File: src/rtl/osd_spi_master.sv
// Serialises OSD enable/disable, write-line and clear-line commands onto the
// OSD's three-wire SPI port, MSB first, fetching write payload from a byte store.
module osd_spi_master #(
  parameter int unsigned CLK_DIV = 4
) (
  input  logic       clk,
  input  logic       reset,
  input  logic       cmd_valid,
  output logic       cmd_ready,
  input  logic [1:0] cmd_op,
  input  logic [2:0] cmd_line,
  output logic       rd_req,
  output logic [7:0] rd_addr,
  input  logic [7:0] rd_data,
  output logic       busy,
  output logic       done,
  output logic       sck,
  output logic       ss,
  output logic       sdi
);

  typedef enum logic [2:0] {
    S_IDLE,
    S_SETUP,
    S_HIGH,
    S_LOW,
    S_HOLD,
    S_GAP
  } state_t;

  localparam logic [1:0] OP_WRITE = 2'b10;

  state_t      state;
  state_t      state_nxt;
  logic [7:0]  div_cnt;
  logic        div_last;
  logic [2:0]  bit_cnt;
  logic [8:0]  byte_cnt;
  logic [8:0]  last_byte;
  logic        last_bit;
  logic [1:0]  op_q;
  logic [7:0]  shreg;
  logic [7:0]  hold;
  logic        cap_pend;
  logic [7:0]  cmd_byte;
  logic [7:0]  next_byte;
  logic        accept;
  logic        enter_high;

  assign div_last  = (div_cnt == 8'(CLK_DIV - 1));
  assign last_byte = op_q[1] ? 9'd256 : 9'd0;
  assign last_bit  = (bit_cnt == 3'd7) && (byte_cnt == last_byte);
  assign cmd_byte  = cmd_op[1] ? {5'b00100, cmd_line} : {7'b0100000, cmd_op[0]};
  assign sdi       = shreg[7];

  // With CLK_DIV=2 the capture and the load fall on the same edge, so the
  // load takes rd_data directly while the capture is still pending.
  assign next_byte = (op_q != OP_WRITE) ? 8'h00 :
                     cap_pend           ? rd_data : hold;

  always_comb begin
    state_nxt  = state;
    accept     = 1'b0;
    busy       = (state != S_IDLE);
    cmd_ready  = (state == S_IDLE);
    sck        = (state == S_HIGH);
    ss         = 1'b1;
    done       = 1'b0;
    case (state)
      S_IDLE: begin
        if (cmd_valid) begin
          accept    = 1'b1;
          state_nxt = S_SETUP;
        end
      end
      S_SETUP: begin
        ss = 1'b0;
        if (div_last) state_nxt = S_HIGH;
      end
      S_HIGH: begin
        ss = 1'b0;
        if (div_last) state_nxt = last_bit ? S_HOLD : S_LOW;
      end
      S_LOW: begin
        ss = 1'b0;
        if (div_last) state_nxt = S_HIGH;
      end
      S_HOLD: begin
        ss = 1'b0;
        if (div_last) state_nxt = S_GAP;
      end
      S_GAP: begin
        if (div_last) begin
          done      = 1'b1;
          state_nxt = S_IDLE;
        end
      end
      default: state_nxt = S_IDLE;
    endcase
  end

  assign enter_high = (state_nxt == S_HIGH) && (state != S_HIGH);

  always_ff @(posedge clk) begin
    if (reset) begin
      state    <= S_IDLE;
      div_cnt  <= '0;
      bit_cnt  <= '0;
      byte_cnt <= '0;
      op_q     <= '0;
      shreg    <= '0;
      hold     <= '0;
      cap_pend <= 1'b0;
      rd_req   <= 1'b0;
      rd_addr  <= '0;
    end else begin
      state    <= state_nxt;
      rd_req   <= 1'b0;
      cap_pend <= rd_req;

      if (state == S_IDLE || div_last) div_cnt <= '0;
      else                             div_cnt <= div_cnt + 8'd1;

      if (cap_pend) hold <= rd_data;

      if (accept) begin
        op_q     <= cmd_op;
        bit_cnt  <= '0;
        byte_cnt <= '0;
        shreg    <= cmd_byte;
      end

      // Fetch payload byte k while bit 0 of byte k-1 is on the wire.
      if (enter_high && bit_cnt == 3'd7 && op_q == OP_WRITE && byte_cnt != 9'd256) begin
        rd_req  <= 1'b1;
        rd_addr <= byte_cnt[7:0];
      end

      if (state == S_HIGH && state_nxt == S_LOW) begin
        bit_cnt <= bit_cnt + 3'd1;
        if (bit_cnt == 3'd7) begin
          byte_cnt <= byte_cnt + 9'd1;
          shreg    <= next_byte;
        end else begin
          shreg <= {shreg[6:0], 1'b0};
        end
      end
    end
  end

endmodule
File: config.mk
export PLATFORM = asap7
export DESIGN_NAME = osd_spi_master
export DESIGN_NICKNAME = d
export VERILOG_FILES = /design/src/rtl/osd_spi_master.sv
export SDC_FILE = /design/constraint.sdc
export NUM_CORES = 1
export LEC_CHECK = 0
export BUFFER_PORTS_ARGS = -buffer_cell BUFx2_ASAP7_75t_R
export CAP_MARGIN = 20
export CORE_ASPECT_RATIO = 1.1
export CORE_UTILIZATION = 46
export CORNER = BC
export CTS_CLUSTER_DIAMETER = 40
export DETAILED_ROUTE_END_ITERATION = 12
export PLACE_DENSITY = 0.73
export SYNTH_ARGS = -nofsm -noshare
export SYNTH_HDL_FRONTEND = slang
export SYNTH_SLANG_ARGS = --single-unit
File: constraint.sdc
# times in ps, capacitances in fF
create_clock -name clk -period 366 [get_ports clk]
set_input_delay 54.9 -clock clk [delete_from_list [all_inputs] [get_ports clk]]
set_output_delay 54.9 -clock clk [all_outputs]
set_load 5 [all_outputs]
### Word-level counts from Yosys, hierarchy flattened

Index checks and enable logic that the tools add are counted.

| storage, ports and cells | value |
|---|---|
| word-level logic and storage cells | 65 |
| input port bits | 16 |
| output and inout bits | 15 |
| bits in writable memories | 0 |
| bits in registers | 51 |
| bits in read-only memories | 0 |
| bits in latches | 0 |
| memories | 0 |

| operators by class | value |
|---|---|
| divide/modulo/power cells | 0 |
| multiplexer cells | 25 |
| reductions and logical operators | 13 |
| order comparisons | 0 |
| eq/ne operators | 14 |
| bitwise operators | 0 |
| shift-type cells | 0 |
| add/sub/neg operators | 3 |
| $mul | 0 |

Operator list:

| kind | count |
|---|---|
| two-way mux 8 bit | 5 |
| two-way mux 9 bit | 4 |
| two-way mux 3 bit | 8 |
| case mux 3 bit (5 select lines) | 1 |
| equality test 3 x 2 -> 1 bit (second input constant) | 4 |
| adder 9 x 1 -> 9 bit (second input constant) | 1 |
| equality test 3 bit (second input constant) | 3 |
| equality test 9 bit | 1 |
| != test 9 bit (second input constant) | 1 |
| adder 8 x 1 -> 8 bit (second input constant) | 1 |
| equality test 8 x 2 -> 1 bit (second input constant) | 1 |
| two-way mux 7 bit | 1 |
| logical AND 1 bit | 6 |
| two-way mux 1 bit | 6 |
| OR reduction 2 bit | 2 |
| OR reduction 4 bit | 1 |
| adder 3 x 1 -> 3 bit (second input constant) | 1 |
| equality test 3 x 1 -> 1 bit (second input constant) | 1 |
| logical NOT 3 bit | 1 |
| != test 3 x 2 -> 1 bit (second input constant) | 1 |
| nonzero test 3 bit | 1 |
| equality test 2 bit (second input constant) | 1 |
| != test 2 bit (second input constant) | 1 |
| nonzero test 2 bit | 1 |
| logical OR 1 bit | 1 |

### Logic depth before layout (Yosys ltp)

Gate-level depths: netlist (run 1).

| logic depth | value |
|---|---|
| word-level depth | 12 |
| mapped depth | 8 |
| mapped depth without buffers | 5 |

### Worst setup path before layout (run 1)

OpenSTA, ideal clock, no wires.

| timing | value |
|---|---|
| path type | register to register |
| from | reg bit_cnt[1] |
| to | reg rd_addr[6] |
| arrival time | 199.9 ps |
| period minus slack after synthesis | 215.1 ps |
| slack | 150.9 ps |
| cell stages (with the launch flop) | 9 |
| data required time | 350.8 ps |
| buffers on the path | 3 |
| setup time | 15.2 ps |
| cells stage by stage | DFFHQNx1 > BUFx6f > OR3x1 > OR3x2 > OR5x1 > BUFx6f > BUFx12f > NAND2x1 > OA211x2 |

| between the ends | value |
|---|---|
| word-level cells in the longest chain between the ends | 10 |

Ends and longest elaborated chain:

| item | RTL line | text |
|---|---|---|
| start: declaration | 37 | `logic [2:0] bit_cnt;` |
| start signal: assignment | 140 | `bit_cnt <= bit_cnt + 3'd1;` |
| equality test 3 bit (*) | 52, 134 |  |
| logical AND 1 bit | 52 | `assign last_bit = (bit_cnt == 3'd7) && (byte_cnt == last_byte);` |
| two-way mux 3 bit (2 in a row) | 82 | `if (div_last) state_nxt = last_bit ? S_HOLD : S_LOW;` |
| case mux 3 bit (5 select lines) | 69 | `case (state)` |
| equality test 3 x 2 -> 1 bit | 102 | `assign enter_high = (state_nxt == S_HIGH) && (state != S_HIGH);` |
| logical AND 1 bit | 102 |  |
| logical AND 1 bit (*) (3 in a row) | 134 | `if (enter_high && bit_cnt == 3'd7 && op_q == OP_WRITE && byte_cnt != 9'd256) begin` |
| end signal: assignment | 136 | `rd_addr <= byte_cnt[7:0];` |
| end: declaration | 13 | `output logic [7:0] rd_addr,` |

Mark *: on every way between the ends. The rest lies on a longest branch, timed or not.
A chain may end at the register's enable or synchronous reset.

### Worst setup path after layout (run 1)

| timing | value |
|---|---|
| from | reg bit_cnt[1] |
| to | reg rd_addr[4] |

The elaborated chain is that of the path after synthesis.

==> impl_results.md, run 1 <==
- DR pass1 iterations: 4
- Worst IR drop on VDD: 0.002293 V
- # rows: 34
- TritonCTS clock tree: done
- R2r setup slk: about 110 ps
- Cells after Synth: 297
- Clock group share of total power: 30.9%
- Hold path endpoint: hold[6]
- Slowest stage delay, CP: 71 ps
- Ant diodes: 0
- CTS Buf Count: 5
- Internal Power: ~0.00027 W
- Die Y-Extent: 11.47 um
- Period minus WS final: around 250 ps
- Crit path DAT: 285 ps
- Vias: about 2600
- Switching pwr: about 0.000083 W
- Distinct cells, synth: 33
- Yosys warning count: 1
- Synth-to-Final Area Change: 8.830%
- Switch share: roughly a quarter
- I/O Buffers: 30
- Fin nets: 334
- RSZ-0062 raised after global routing: false
- Max-slew violation count: 0
- Final number of setup-violating endpoints: 0
- First-pass GRT wire length: 1084 um
- Synth async-reset ratio: 0%
- Vias per inst: 6.699
- Final hold vios: 0
- Worst-path clk slew: about 32 ps
- Post-synthesis area per instance: 0.1262 um^2
- Slowest cell on crit path: OR5x1
- Pwr/cell area: 8620 mW/mm^2
- R2r startpoint: bit_cnt[1]
- Routed WL: approximately 640 um
- Status: completed
- 1st-iter DRT viols: 85
- Wire per inst: 1.666 um
- Setup Fix Bufs, Post-CTS: 0
- Number of synthesized register bits: 51
- Top Ports: 31
- Relative slew slack: ~59%
- Clock sinks: between 50 and 60
- Starting density of the core: a little under half
- Critical path cell sequence: OR3x1, OR3x2, OR5x1, NAND2x1, OA211x2
- Crit Path Class: register to register
- Die X: 10.61 um
- Maximum clock insertion buffer count: 2
- Finished Core Util: 52.08%
- Number of max-cap violations: 0
- Hold-fix buffers at CTS: 0
- Fmax: 3975 MHz
- Worst hold start: rd_data[6]
- WP data required: between 300 and 400 ps
- Remaining global-route overflow: 0
- Final GP Congestion: 0.5250
- Pwr Total: 0.0003517 W
- Cell depth of the worst flop-to-flop path: 5
- Detail Placement HPWL: 471.4 um
- Seq pwr share: approximately 61%
- Syn Std Cell Area: about 37 um^2
- Largest net degree at the start of global routing: 29
- Syn_nets: 313
- Final Cycle Share: 68.73%
- Hold Path Cell Cnt: 3
- Vias in the first global route: between 2000 and 2500
- Die area: 121.6 um^2
- Fraction of layout cells with a size suffix above 1: 31.45%
- Critical Path Fanout Max: 16
- Worst hold path class: input port to register
- Root Buffer: BUFx2
- H-tree depth reported by CTS: 2
- Setup Skew: 4.517 ps
- Placed cell count: ~380
- Prevailing post-synth register cell: DFFHQNx1
- Drt drc: 0
- Fin Setup TNS: 0 ps
- CP Capture Type: register
- Worst slew pin tran: 132.4 ps
- Register area share after synthesis: about two fifths
- Non-Filler Instances: 386
- Reg2reg end: rd_addr[4]
- Logic pwr share: 8.2%
- Core box area: between 70 and 80 um^2
- Routed Antenna Nets: 0
- Clock Latency Late Sink: 42 ps
- Total track usage: roughly 6.7%
- CP startpoint kind: register
- Post-CTS sizing: 0
- Leakage power: 25.56 nW
- Final Hold Slack: 28.17 ps
-- layout make-up --
cell class	instances	area (um^2)
clock buffer	7	0.7144
inverter	37	1.618
fill	423	37.53
multi-input combinational	193	19.42
timing repair buffer	30	2.187
sequential	51	14.87
tap	68	1.983
-- flip-flops by register name (all words and copies together) (netlist names) --
signal,cells
rd_addr,8
hold,8
div_cnt,8
op_q,2
shreg,8
byte_cnt,9
state,3
bit_cnt,3
rd_req,1
cap_pend,1
-- synth_stat cells, types with 8 or more instances --
| master | instances | area (um^2) |
|---|---|---|
| AOI21x1 | 10 | 1.166 |
| AND2x2 | 16 | 1.400 |
| NAND2x1 | 25 | 2.187 |
| OR3x1 | 16 | 1.400 |
| OR4x1 | 8 | 0.8165 |
| AND3x1 | 17 | 1.487 |
| AO21x1 | 15 | 1.312 |
| NOR2x1 | 15 | 1.312 |
| OAI21x1 | 12 | 1.400 |
| INVx1 | 37 | 1.618 |
| OA21x2 | 8 | 0.8165 |
| DFFHQNx1 | 51 | 14.87 |
| OA211x2 | 20 | 2.333 |
| BUFx2 | 10 | 0.7290 |
-- per-stage QoR --
stage,setup slack (ps),cell area (um^2)
6_report,114.5,40.79
5_1_grt,107.1,40.79
4_1_cts,116.2,40.79
3_5_place_dp,109.1,40.08
3_3_place_gp,110.9,40.08
2_1_floorplan,150.9,37.49
-- critical path, delay by kind of cell (launching register included) --
family | cells | cell delay, ps
AO/OA/AOI/OAI | 1 | 22
flip-flops | 1 | 59
AND/OR/NAND/NOR | 4 | 158
-- worst max-delay path by stage --
stage / from / to / slack (ps)
2_1_floorplan: bit_cnt[1] / rd_addr[6] / 151
3_3_place_gp: reset / div_cnt[4] / 111
3_5_place_dp: reset / div_cnt[4] / 109
4_1_cts: bit_cnt[1] / rd_addr[6] / 116
5_1_grt: bit_cnt[1] / rd_addr[6] / 107
6_report: bit_cnt[1] / rd_addr[4] / 114
-- per-layer routing --
| layer | global-route usage, % | wire length (um) | up-vias |
|---|---|---|---|
| M7 | 0 | 0 | - |
| M6 | 0 | 0 | 0 |
| M5 | 1.617 | 15 | 0 |
| M4 | 2.625 | 59 | 18 |
| M3 | 13.23 | 320 | 117 |
| M2 | 14.95 | 249 | 1395 |
| M1 | - | - | 1056 |
-- cell families (layout without fill, tap and decap cells) --
logic type | after synthesis | after routing | share of synthesized area, %
buffers and inverters | 53 | 74 | 8.518
flip-flops | 51 | 51 | 39.67
AO/OA/AOI/OAI | 72 | 72 | 21.31
AND/OR/NAND/NOR | 117 | 117 | 28.78
XOR/XNOR | 4 | 4 | 1.711
-- power groups by stage --
stage	clock network [W]	logic, W	registers, W
after detailed placement	0	0.0000288	0.000222
after floorplan	0	0.0000229	0.000222
after CTS	0.000110	0.0000289	0.000214
after global placement	0	0.0000287	0.000222
final	0.000109	0.0000287	0.000214
after global routing	0.000115	0.0000300	0.000214
-- layout by cell type (no fill, tap or decap), types with 2 or more instances in the layout --
master | Yosys | layout
OA211x2 | 20 | 20
XNOR2x2 | 3 | 3
INVx1 | 37 | 37
OAI21x1 | 12 | 12
NOR2x1 | 15 | 15
OR3x1 | 16 | 16
AOI21x1 | 10 | 10
OR4x1 | 8 | 8
OR3x2 | 2 | 2
NAND2x1 | 25 | 25
OA21x2 | 8 | 8
NOR3x1 | 2 | 2
AO32x1 | 3 | 3
OR2x2 | 7 | 7
AND4x1 | 3 | 3
DFFHQNx1 | 51 | 51
AO221x2 | 2 | 2
AND4x2 | 2 | 2
AND2x2 | 16 | 16
AO21x1 | 15 | 15
AND3x1 | 17 | 17
BUFx2 | 10 | 35
Power figures use the tool's default switching activity.
==> inputs of run 2 (changes only) <==
--- a/config.mk
+++ b/config.mk
@@ -5,6 +5,7 @@
 export SDC_FILE = /design/constraint.sdc
 export NUM_CORES = 1
 export LEC_CHECK = 0
+export ABC_AREA = 1
 export BUFFER_PORTS_ARGS = -buffer_cell BUFx2_ASAP7_75t_R
 export CAP_MARGIN = 20
 export CORE_ASPECT_RATIO = 1.1
@@ -12,7 +13,7 @@
 export CORNER = BC
 export CTS_CLUSTER_DIAMETER = 40
 export DETAILED_ROUTE_END_ITERATION = 12
-export PLACE_DENSITY = 0.73
+export PLACE_DENSITY = 0.72
 export SYNTH_ARGS = -nofsm -noshare
 export SYNTH_HDL_FRONTEND = slang
 export SYNTH_SLANG_ARGS = --single-unit
==> constraint.sdc (replaced) <==
# times in ps, capacitances in fF
create_clock -name clk -period 250 [get_ports clk]
set_input_delay 37.5 -clock clk [delete_from_list [all_inputs] [get_ports clk]]
set_output_delay 37.5 -clock clk [all_outputs]
set_load 5 [all_outputs]
==> impl_results.md, run 2 <==
- Pwr/cell area: 11400 mW/mm^2 (+32%)
- Root Buffer: BUFx2
- Worst slew pin tran: 76.81 ps (-55.55 ps)
- Drt drc: 0 (unchanged)
- Period minus WS final: 236.4 ps
- 1st-iter DRT viols: 65 (-24%)
- Number of synthesized register bits: 51 (unchanged)
- Slowest stage delay, CP: 44 ps (-27 ps)
- Die X: 11.16 um (+5.2%)
- CP endpoint: done
- Cell depth of the worst flop-to-flop path: 7 (+2)
- Internal Power: 0.0003974 W (+48%)
- Distinct cells, synth: 31 (-6.1%)
- Fraction of layout cells with a size suffix above 1: 26.60% (-4.8 points)
- Critical Path Start: div_cnt[0]
- Critical Path Fanout Max: 5 (-11)
- Largest net degree at the start of global routing: 24 (-17%)
- WL M2: 286 um (+15%)
- FILL cells: 511 (+21%)
- CP Capture Type: primary output
- Vias: 2777 (+7.4%)
- Crit path DAT: 199 ps (-86 ps)
- M4 WL: 47 um (-20%)
- Setup WS pre-CTS: 19.92 ps (-89.20 ps)
- Post-synth top cells: INVx1 (53), DFFHQNx1 (51), NOR2x1 (48), NAND2x1 (40), AO21x1 (26)
- Starting density of the core: 46.54% (-1.3 points)
- Setup Skew: 4.446 ps (-0.07136 ps)
- Register Area: 14.87 um^2 (unchanged)
- Wire per inst: 1.488 um (-11%)
- Die Y-Extent: 12.07 um (+5.3%)
- Crit Path Class: register to primary output
- Final Cycle Share: 94.57%
- Top cells by area, synth: DFFHQNx1 (35%), NOR2x1 (9.9%), NAND2x1 (8.2%), AOI21x1 (5.5%), INVx1 (5.5%)
- Switch share: 27.21% (+3.6 points)
- DR pass1 iterations: 2 (-2)
- Syn_nets: 366 (+17%)
- Synth area leader: DFFHQNx1
- Max-slew violation count: 0 (unchanged)
- Worst-path clk slew: 37 ps (+5 ps)
- Most common cell in the netlist: INVx1
- Maximum clock insertion buffer count: 2 (unchanged)
- CTS Buf Count: 5 (unchanged)
- Status: completed
- H-tree depth reported by CTS: 2 (unchanged)
- Vias in the first global route: 2681 (+10%)
- Die area: 134.7 um^2 (+11%)
- Worst IR drop on VDD: 0.003355 V (+46%)
- Fmax: about 4200 MHz
- Logic pwr share: 11.9% (+3.7 points)
- Routed Antenna Nets: 0 (unchanged)
- Register area share after synthesis: 35.05% (-4.6 points)
- Clock group share of total power: 30.7% (-0.2 points)
- Number of max-cap violations: 0 (unchanged)
- Fin nets: 406 (+22%)
- Critical path cell sequence: INVx1, NAND2x1, NOR2x1, NAND2x2, INVx1, AND4x1, BUFx2
- Most used cell, CP: INVx1
- Final Hold Slack: 6.238 ps (-21.93 ps)
- R2r setup slk: 20 ps (-95 ps)
- Most frequent cells in the layout: INVx1 (53), DFFHQNx1 (51), NOR2x1 (48), NAND2x1 (39), BUFx2 (35)
- I/O Buffers: 30 (unchanged)
- Core box area: 91.17 um^2 (+16%)
- Slowest cell on crit path: DFFHQNx1
- Worst hold path class: input port to register
- Most common cell after layout, fill and taps aside: INVx1
- R2r startpoint: state[1]
- M3 routed WL: 342 um (+6.9%)
- Final GP Congestion: 0.5059 (-3.6%)
- Reg2reg end: rd_req
- Syn Std Cell Area: 42.43 um^2 (+13%)
- RSZ-0062 raised after global routing: false
- # rows: 37 (+8.8%)
- Yosys warning count: 1 (unchanged)
- Vias per inst: 5.972 (-11%)
- Total track usage: 6.613% (-0.042 points)
- Multi-input gate area: 24.10 um^2 (+24%)
- Post-synthesis area per instance: 0.1212 um^2 (-4.0%)
- Relative slew slack: 76.00% (+17 points)
- Top reg by flops: byte_cnt
- Clock Latency Late Sink: 45 ps (+3 ps)
- WP data required: 213 ps (-187 ps)
- Final number of setup-violating endpoints: 0 (unchanged)
- Final hold vios: 0 (unchanged)
- Cells after Synth: 350 (+18%)
- Leakage power: 29.30 nW (+15%)
- Prevailing post-synth register cell: DFFHQNx1
- Seq pwr share: 57.4% (-3.5 points)
- Switching pwr: 0.0001486 W (+79%)
- Clock sinks: 51 (unchanged)
- TritonCTS clock tree: done
- CP startpoint kind: register
- Fin Setup TNS: 0 ps (unchanged)
- Routed WL: 692 um (+7.6%)
- Synth async-reset ratio: 0% (unchanged)
- First-pass GRT wire length: 1171 um (+8.0%)
- Ant diodes: 0 (unchanged)
- Max reg flops: 9 (unchanged)
- Detail Placement HPWL: 528.8 um (+12%)
- Final Worst Setup Slack: 13.57 ps (-100.9 ps)
- Remaining global-route overflow: 0 (unchanged)
- Synth-to-Final Area Change: 12.85%
- Area share of the largest cell type after synthesis: 35.05% (-4.6 points)
- Top Ports: 31 (unchanged)
==> run 2: changes by cell type in the layout (fill, tap and decap cells not counted), moves of 8 or more <==
cell | previous run | this run
AOI21x1 | 10 | 20
NOR2x1 | 15 | 48
INVx1 | 37 | 53
OA211x2 | 20 | 3
NAND3x1 | 1 | 12
NAND2x1 | 25 | 39
BUFx3 | 0 | 14
OR3x1 | 16 | 0
OR4x1 | 8 | 0
OA21x2 | 8 | 16
AO21x1 | 15 | 26
==> run 2: power groups by stage <==
stage | clock network (W) | logic [W] | registers (W)
after floorplan | 0 | 0.0000533 | 0.000325
after global routing | 0.000180 | 0.0000680 | 0.000314
after CTS | 0.000170 | 0.0000653 | 0.000314
after detailed placement | 0 | 0.0000641 | 0.000326
final | 0.000168 | 0.0000650 | 0.000314
after global placement | 0 | 0.0000637 | 0.000326
==> run 2: routing by layer <==
metal / vias up / share of wire (%) / track usage (%)
M1: 1195 / - / -
M2: 1476 / 41 / 14.74
M3: 88 / 49 / 13.36
M4: 18 / 6.8 / 2.226
M5: 0 / 2.2 / 1.891
M6: 0 / 0 / 0
M7: - / 0 / 0
==> run 2: final cells by class <==
type	count	share of cell area [%]
inverters	55	5.359
flip-flops and latches	51	31.06
well taps	74	4.507
multi-input cells	233	50.33
repair buffers	44	7.125
clock inverters	2	0.3654
clock buffers	6	1.248
==> run 2: cells by family (layout without fill, tap and decap cells) <==
family,count (synthesis),count (layout),share of synthesized area [%]
simple gates,141,141,32.82
buf+inv,66,107,8.282
flops,51,51,35.05
compound gates,90,90,23.09
xor+xnor,2,2,0.7560
==> run 2: metrics by stage <==
stage                     total power, W  cell area [um^2]  instances  utilization, %
after floorplan                0.0003785             42.43        350               -
after global placement         0.0003894             46.52        451           51.03
after detailed placement       0.0003898             46.52        451           51.03
after CTS                      0.0005490             47.53        461           52.14
after global routing           0.0005618             47.88        465           52.52
final                          0.0005461             47.88        465           52.52
==> run 2: timing repair <==
item | in CTS | in global routing
cloned | 0 | 0
endpoints found under the setup margin | 1 | 1
hold buffers | 0 | 0
setup buffers | 2 | 4
resized for setup | 1 | 0
pin swaps | 0 | 2
==> run 2: critical path, delay by kind of cell, from the launching register on <==
kind / cells / cell delay, ps
simple gates: 4 / 70
flops: 1 / 44
buf+inv: 3 / 40
==> run 2: worst min path at each step <==
stage / start / endpoint / slack, ps / depth (start not counted)
global route: cmd_op[0] / op_q[0] / 3 / 2
floorplan: rd_req / cap_pend / 36 / 1
global placement: rd_req / cap_pend / 37 / 1
detailed placement: rd_req / cap_pend / 37 / 1
finish: cmd_op[0] / op_q[0] / 6 / 2
CTS: cmd_op[0] / op_q[0] / 5 / 2
==> inputs of run 3 (changes only) <==
==> constraint.sdc (replaced) <==
# times in ps, capacitances in fF
create_clock -name clk -period 279 [get_ports clk]
set_input_delay 41.85 -clock clk [delete_from_list [all_inputs] [get_ports clk]]
set_output_delay 41.85 -clock clk [all_outputs]
set_load 5 [all_outputs]
==> impl_results.md, run 3 (synthesis gave the netlist of run 2 again) <==
- Wire per inst: 1.496 um (+0.50%)
- Die area: 134.7 um^2 (unchanged)
- Drt drc: 0 (unchanged)
- Final Hold Slack: 11.66 ps (+5.422 ps)
- Crit Path Class: register to primary output
- First-pass GRT wire length: 1170 um (about the same)
- Switch share: 24.72% (-2.5 points)
- Vias per inst: 6.086 (+1.9%)
- M3 routed WL: 345 um (+0.88%)
- WL M2: 273 um (-4.5%)
- 1st-iter DRT viols: 35 (-46%)
- Switching pwr: 0.0001280 W (-14%)
- Remaining global-route overflow: 0 (unchanged)
- Top Ports: 31 (unchanged)
- I/O Buffers: 30 (unchanged)
- Cell depth of the worst flop-to-flop path: 7 (unchanged)
- Critical Path Start: div_cnt[0]
- Detail Placement HPWL: 527.3 um (-0.28%)
- Non-Filler Instances: 456 (-1.9%)
- Setup Skew: 4.171 ps (-0.2746 ps)
- Root Buffer: BUFx2
- Pwr Total: 0.0005177 W (-5.2%)
- Ant diodes: 0 (unchanged)
- Worst-path clk slew: 34 ps (-2 ps)
- Placed cell count: 448 (-0.67%)
- Critical Path Fanout Max: 7 (+2)
- Vias: 2775 (-0.072%)
- Fin Setup TNS: 0 ps (unchanged)
- Multi-input gate area: 24.04 um^2 (-0.24%)
- CTS Buf Count: 5 (unchanged)
- Worst slew pin tran: 77.99 ps (+1.174 ps)
- Die X: 11.16 um (unchanged)
- # rows: 37 (unchanged)
- Final number of setup-violating endpoints: 0 (unchanged)
- CP Capture Type: primary output
- Routed WL: 682 um (-1.4%)
- Starting density of the core: 46.54% (unchanged)
- Max-slew violation count: 0 (unchanged)
- Clock group share of total power: 34.8% (+4.1 points)
- TritonCTS clock tree: done
- Logic pwr share: 10.7% (-1.2 points)
- Seq pwr share: 54.5% (-2.9 points)
- Hold-fix buffers at CTS: 0 (unchanged)
- Largest net degree at the start of global routing: 24 (unchanged)
- DR pass1 iterations: 3 (+1)
- CP endpoint: done
- Register Area: 14.87 um^2 (unchanged)
- Crit path DAT: 223 ps (+24 ps)
- Core box area: 91.17 um^2 (unchanged)
- H-tree depth reported by CTS: 2 (unchanged)
- Period minus WS final: 264.6 ps
- Clock Latency Late Sink: 43 ps (-2 ps)
- R2r startpoint: bit_cnt[0]
- Fin nets: 397 (-2.2%)
- Number of max-cap violations: 0 (unchanged)
- Synth-to-Final Area Change: 11.48%
- Leakage power: 28.30 nW (-3.4%)
- FILL cells: 509 (-0.39%)
- Fraction of layout cells with a size suffix above 1: 24.61% (-2.0 points)
- Final hold vios: 0 (unchanged)
- Vias in the first global route: 2686 (+0.19%)
- Pwr/cell area: 10950 mW/mm^2 (-4.0%)
- Final Cycle Share: a little over nine tenths
- Worst hold path class: input port to register
- Post-CTS sizing: 0 (-1)
- Reg2reg end: rd_addr[2]
- Final GP Congestion: 0.5216 (+3.1%)
- Total track usage: 6.540% (-0.072 points)
- Status: completed
- M4 WL: 48 um (+2.1%)
- WP data required: 237 ps (+25 ps)
- Die Y-Extent: 12.07 um (unchanged)
- Clock sinks: 51 (unchanged)
- Final Worst Setup Slack: 14.41 ps (+0.8383 ps)
- Setup Fix Bufs, Post-CTS: 0 (-2)
- Hold Path Cell Cnt: 2 (unchanged)
- Fmax: 3779 MHz
- Setup WS pre-CTS: 47.17 ps (+27.24 ps)
- Worst IR drop on VDD: 0.003038 V (-9.4%)
- Top reg by flops: byte_cnt
- Routed Antenna Nets: 0 (unchanged)
- R2r setup slk: 39 ps (+19 ps)
- Relative slew slack: 75.63% (-0.37 points)
- CP startpoint kind: register
- Most common cell after layout, fill and taps aside: INVx1
- RSZ-0062 raised after global routing: false
- Most frequent cells in the layout: INVx1 (53), DFFHQNx1 (51), NOR2x1 (48), NAND2x1 (40), BUFx2 (35)
- Internal Power: 0.0003897 W (-1.9%)
- Max reg flops: 9 (unchanged)
- Maximum clock insertion buffer count: 2 (unchanged)
## run 3: worst min-delay path by stage
stage               startpoint       end  slack [ps]
floorplan               rd_req  cap_pend          36
global placement        rd_req  cap_pend          37
detailed placement      rd_req  cap_pend          38
CTS                  cmd_op[0]   op_q[0]          11
global route         cmd_op[0]   op_q[0]           9
finish               cmd_op[0]   op_q[0]          12
## run 3: power by group through the flow
stage               combinational (W)  sequential (W)  clock [W]
global route                0.0000581        0.000282   0.000190
finish                      0.0000556        0.000282   0.000180
global placement            0.0000560        0.000293          0
detailed placement          0.0000560        0.000293          0
floorplan                   0.0000477        0.000291          0
CTS                         0.0000561        0.000282   0.000183
## run 3: critical path: stages (launching register included)
cell      delay, ps
DFFHQNx1         52
INVx1            10
NAND2x1          20
NOR2x1           18
NAND2x1          29
INVx1            17
AND4x1           15
BUFx2            19
## run 3: metal layers
metal,share of wire (%),GRT usage (%),up-vias
M1,-,-,1177
M2,40,14.34,1472
M3,51,13.88,107
M4,7.0,1.865,19
M5,2.1,1.586,0
M6,0,0,0
M7,0,0,-
## run 3: final cells by class
cell class | count | area share, %
clock buffers | 8 | 2.189
well taps | 74 | 4.562
repair buffers | 35 | 5.549
inverters | 55 | 5.425
multi-input cells | 233 | 50.83
flip-flops and latches | 51 | 31.44
## run 3: through the flow
step | area [um^2] | utilization (%)
6_report | 47.30 | 51.88
5_1_grt | 47.30 | 51.88
4_1_cts | 47.30 | 51.88
3_5_place_dp | 46.26 | 50.74
3_3_place_gp | 46.26 | 50.74
2_1_floorplan | 42.43 | -
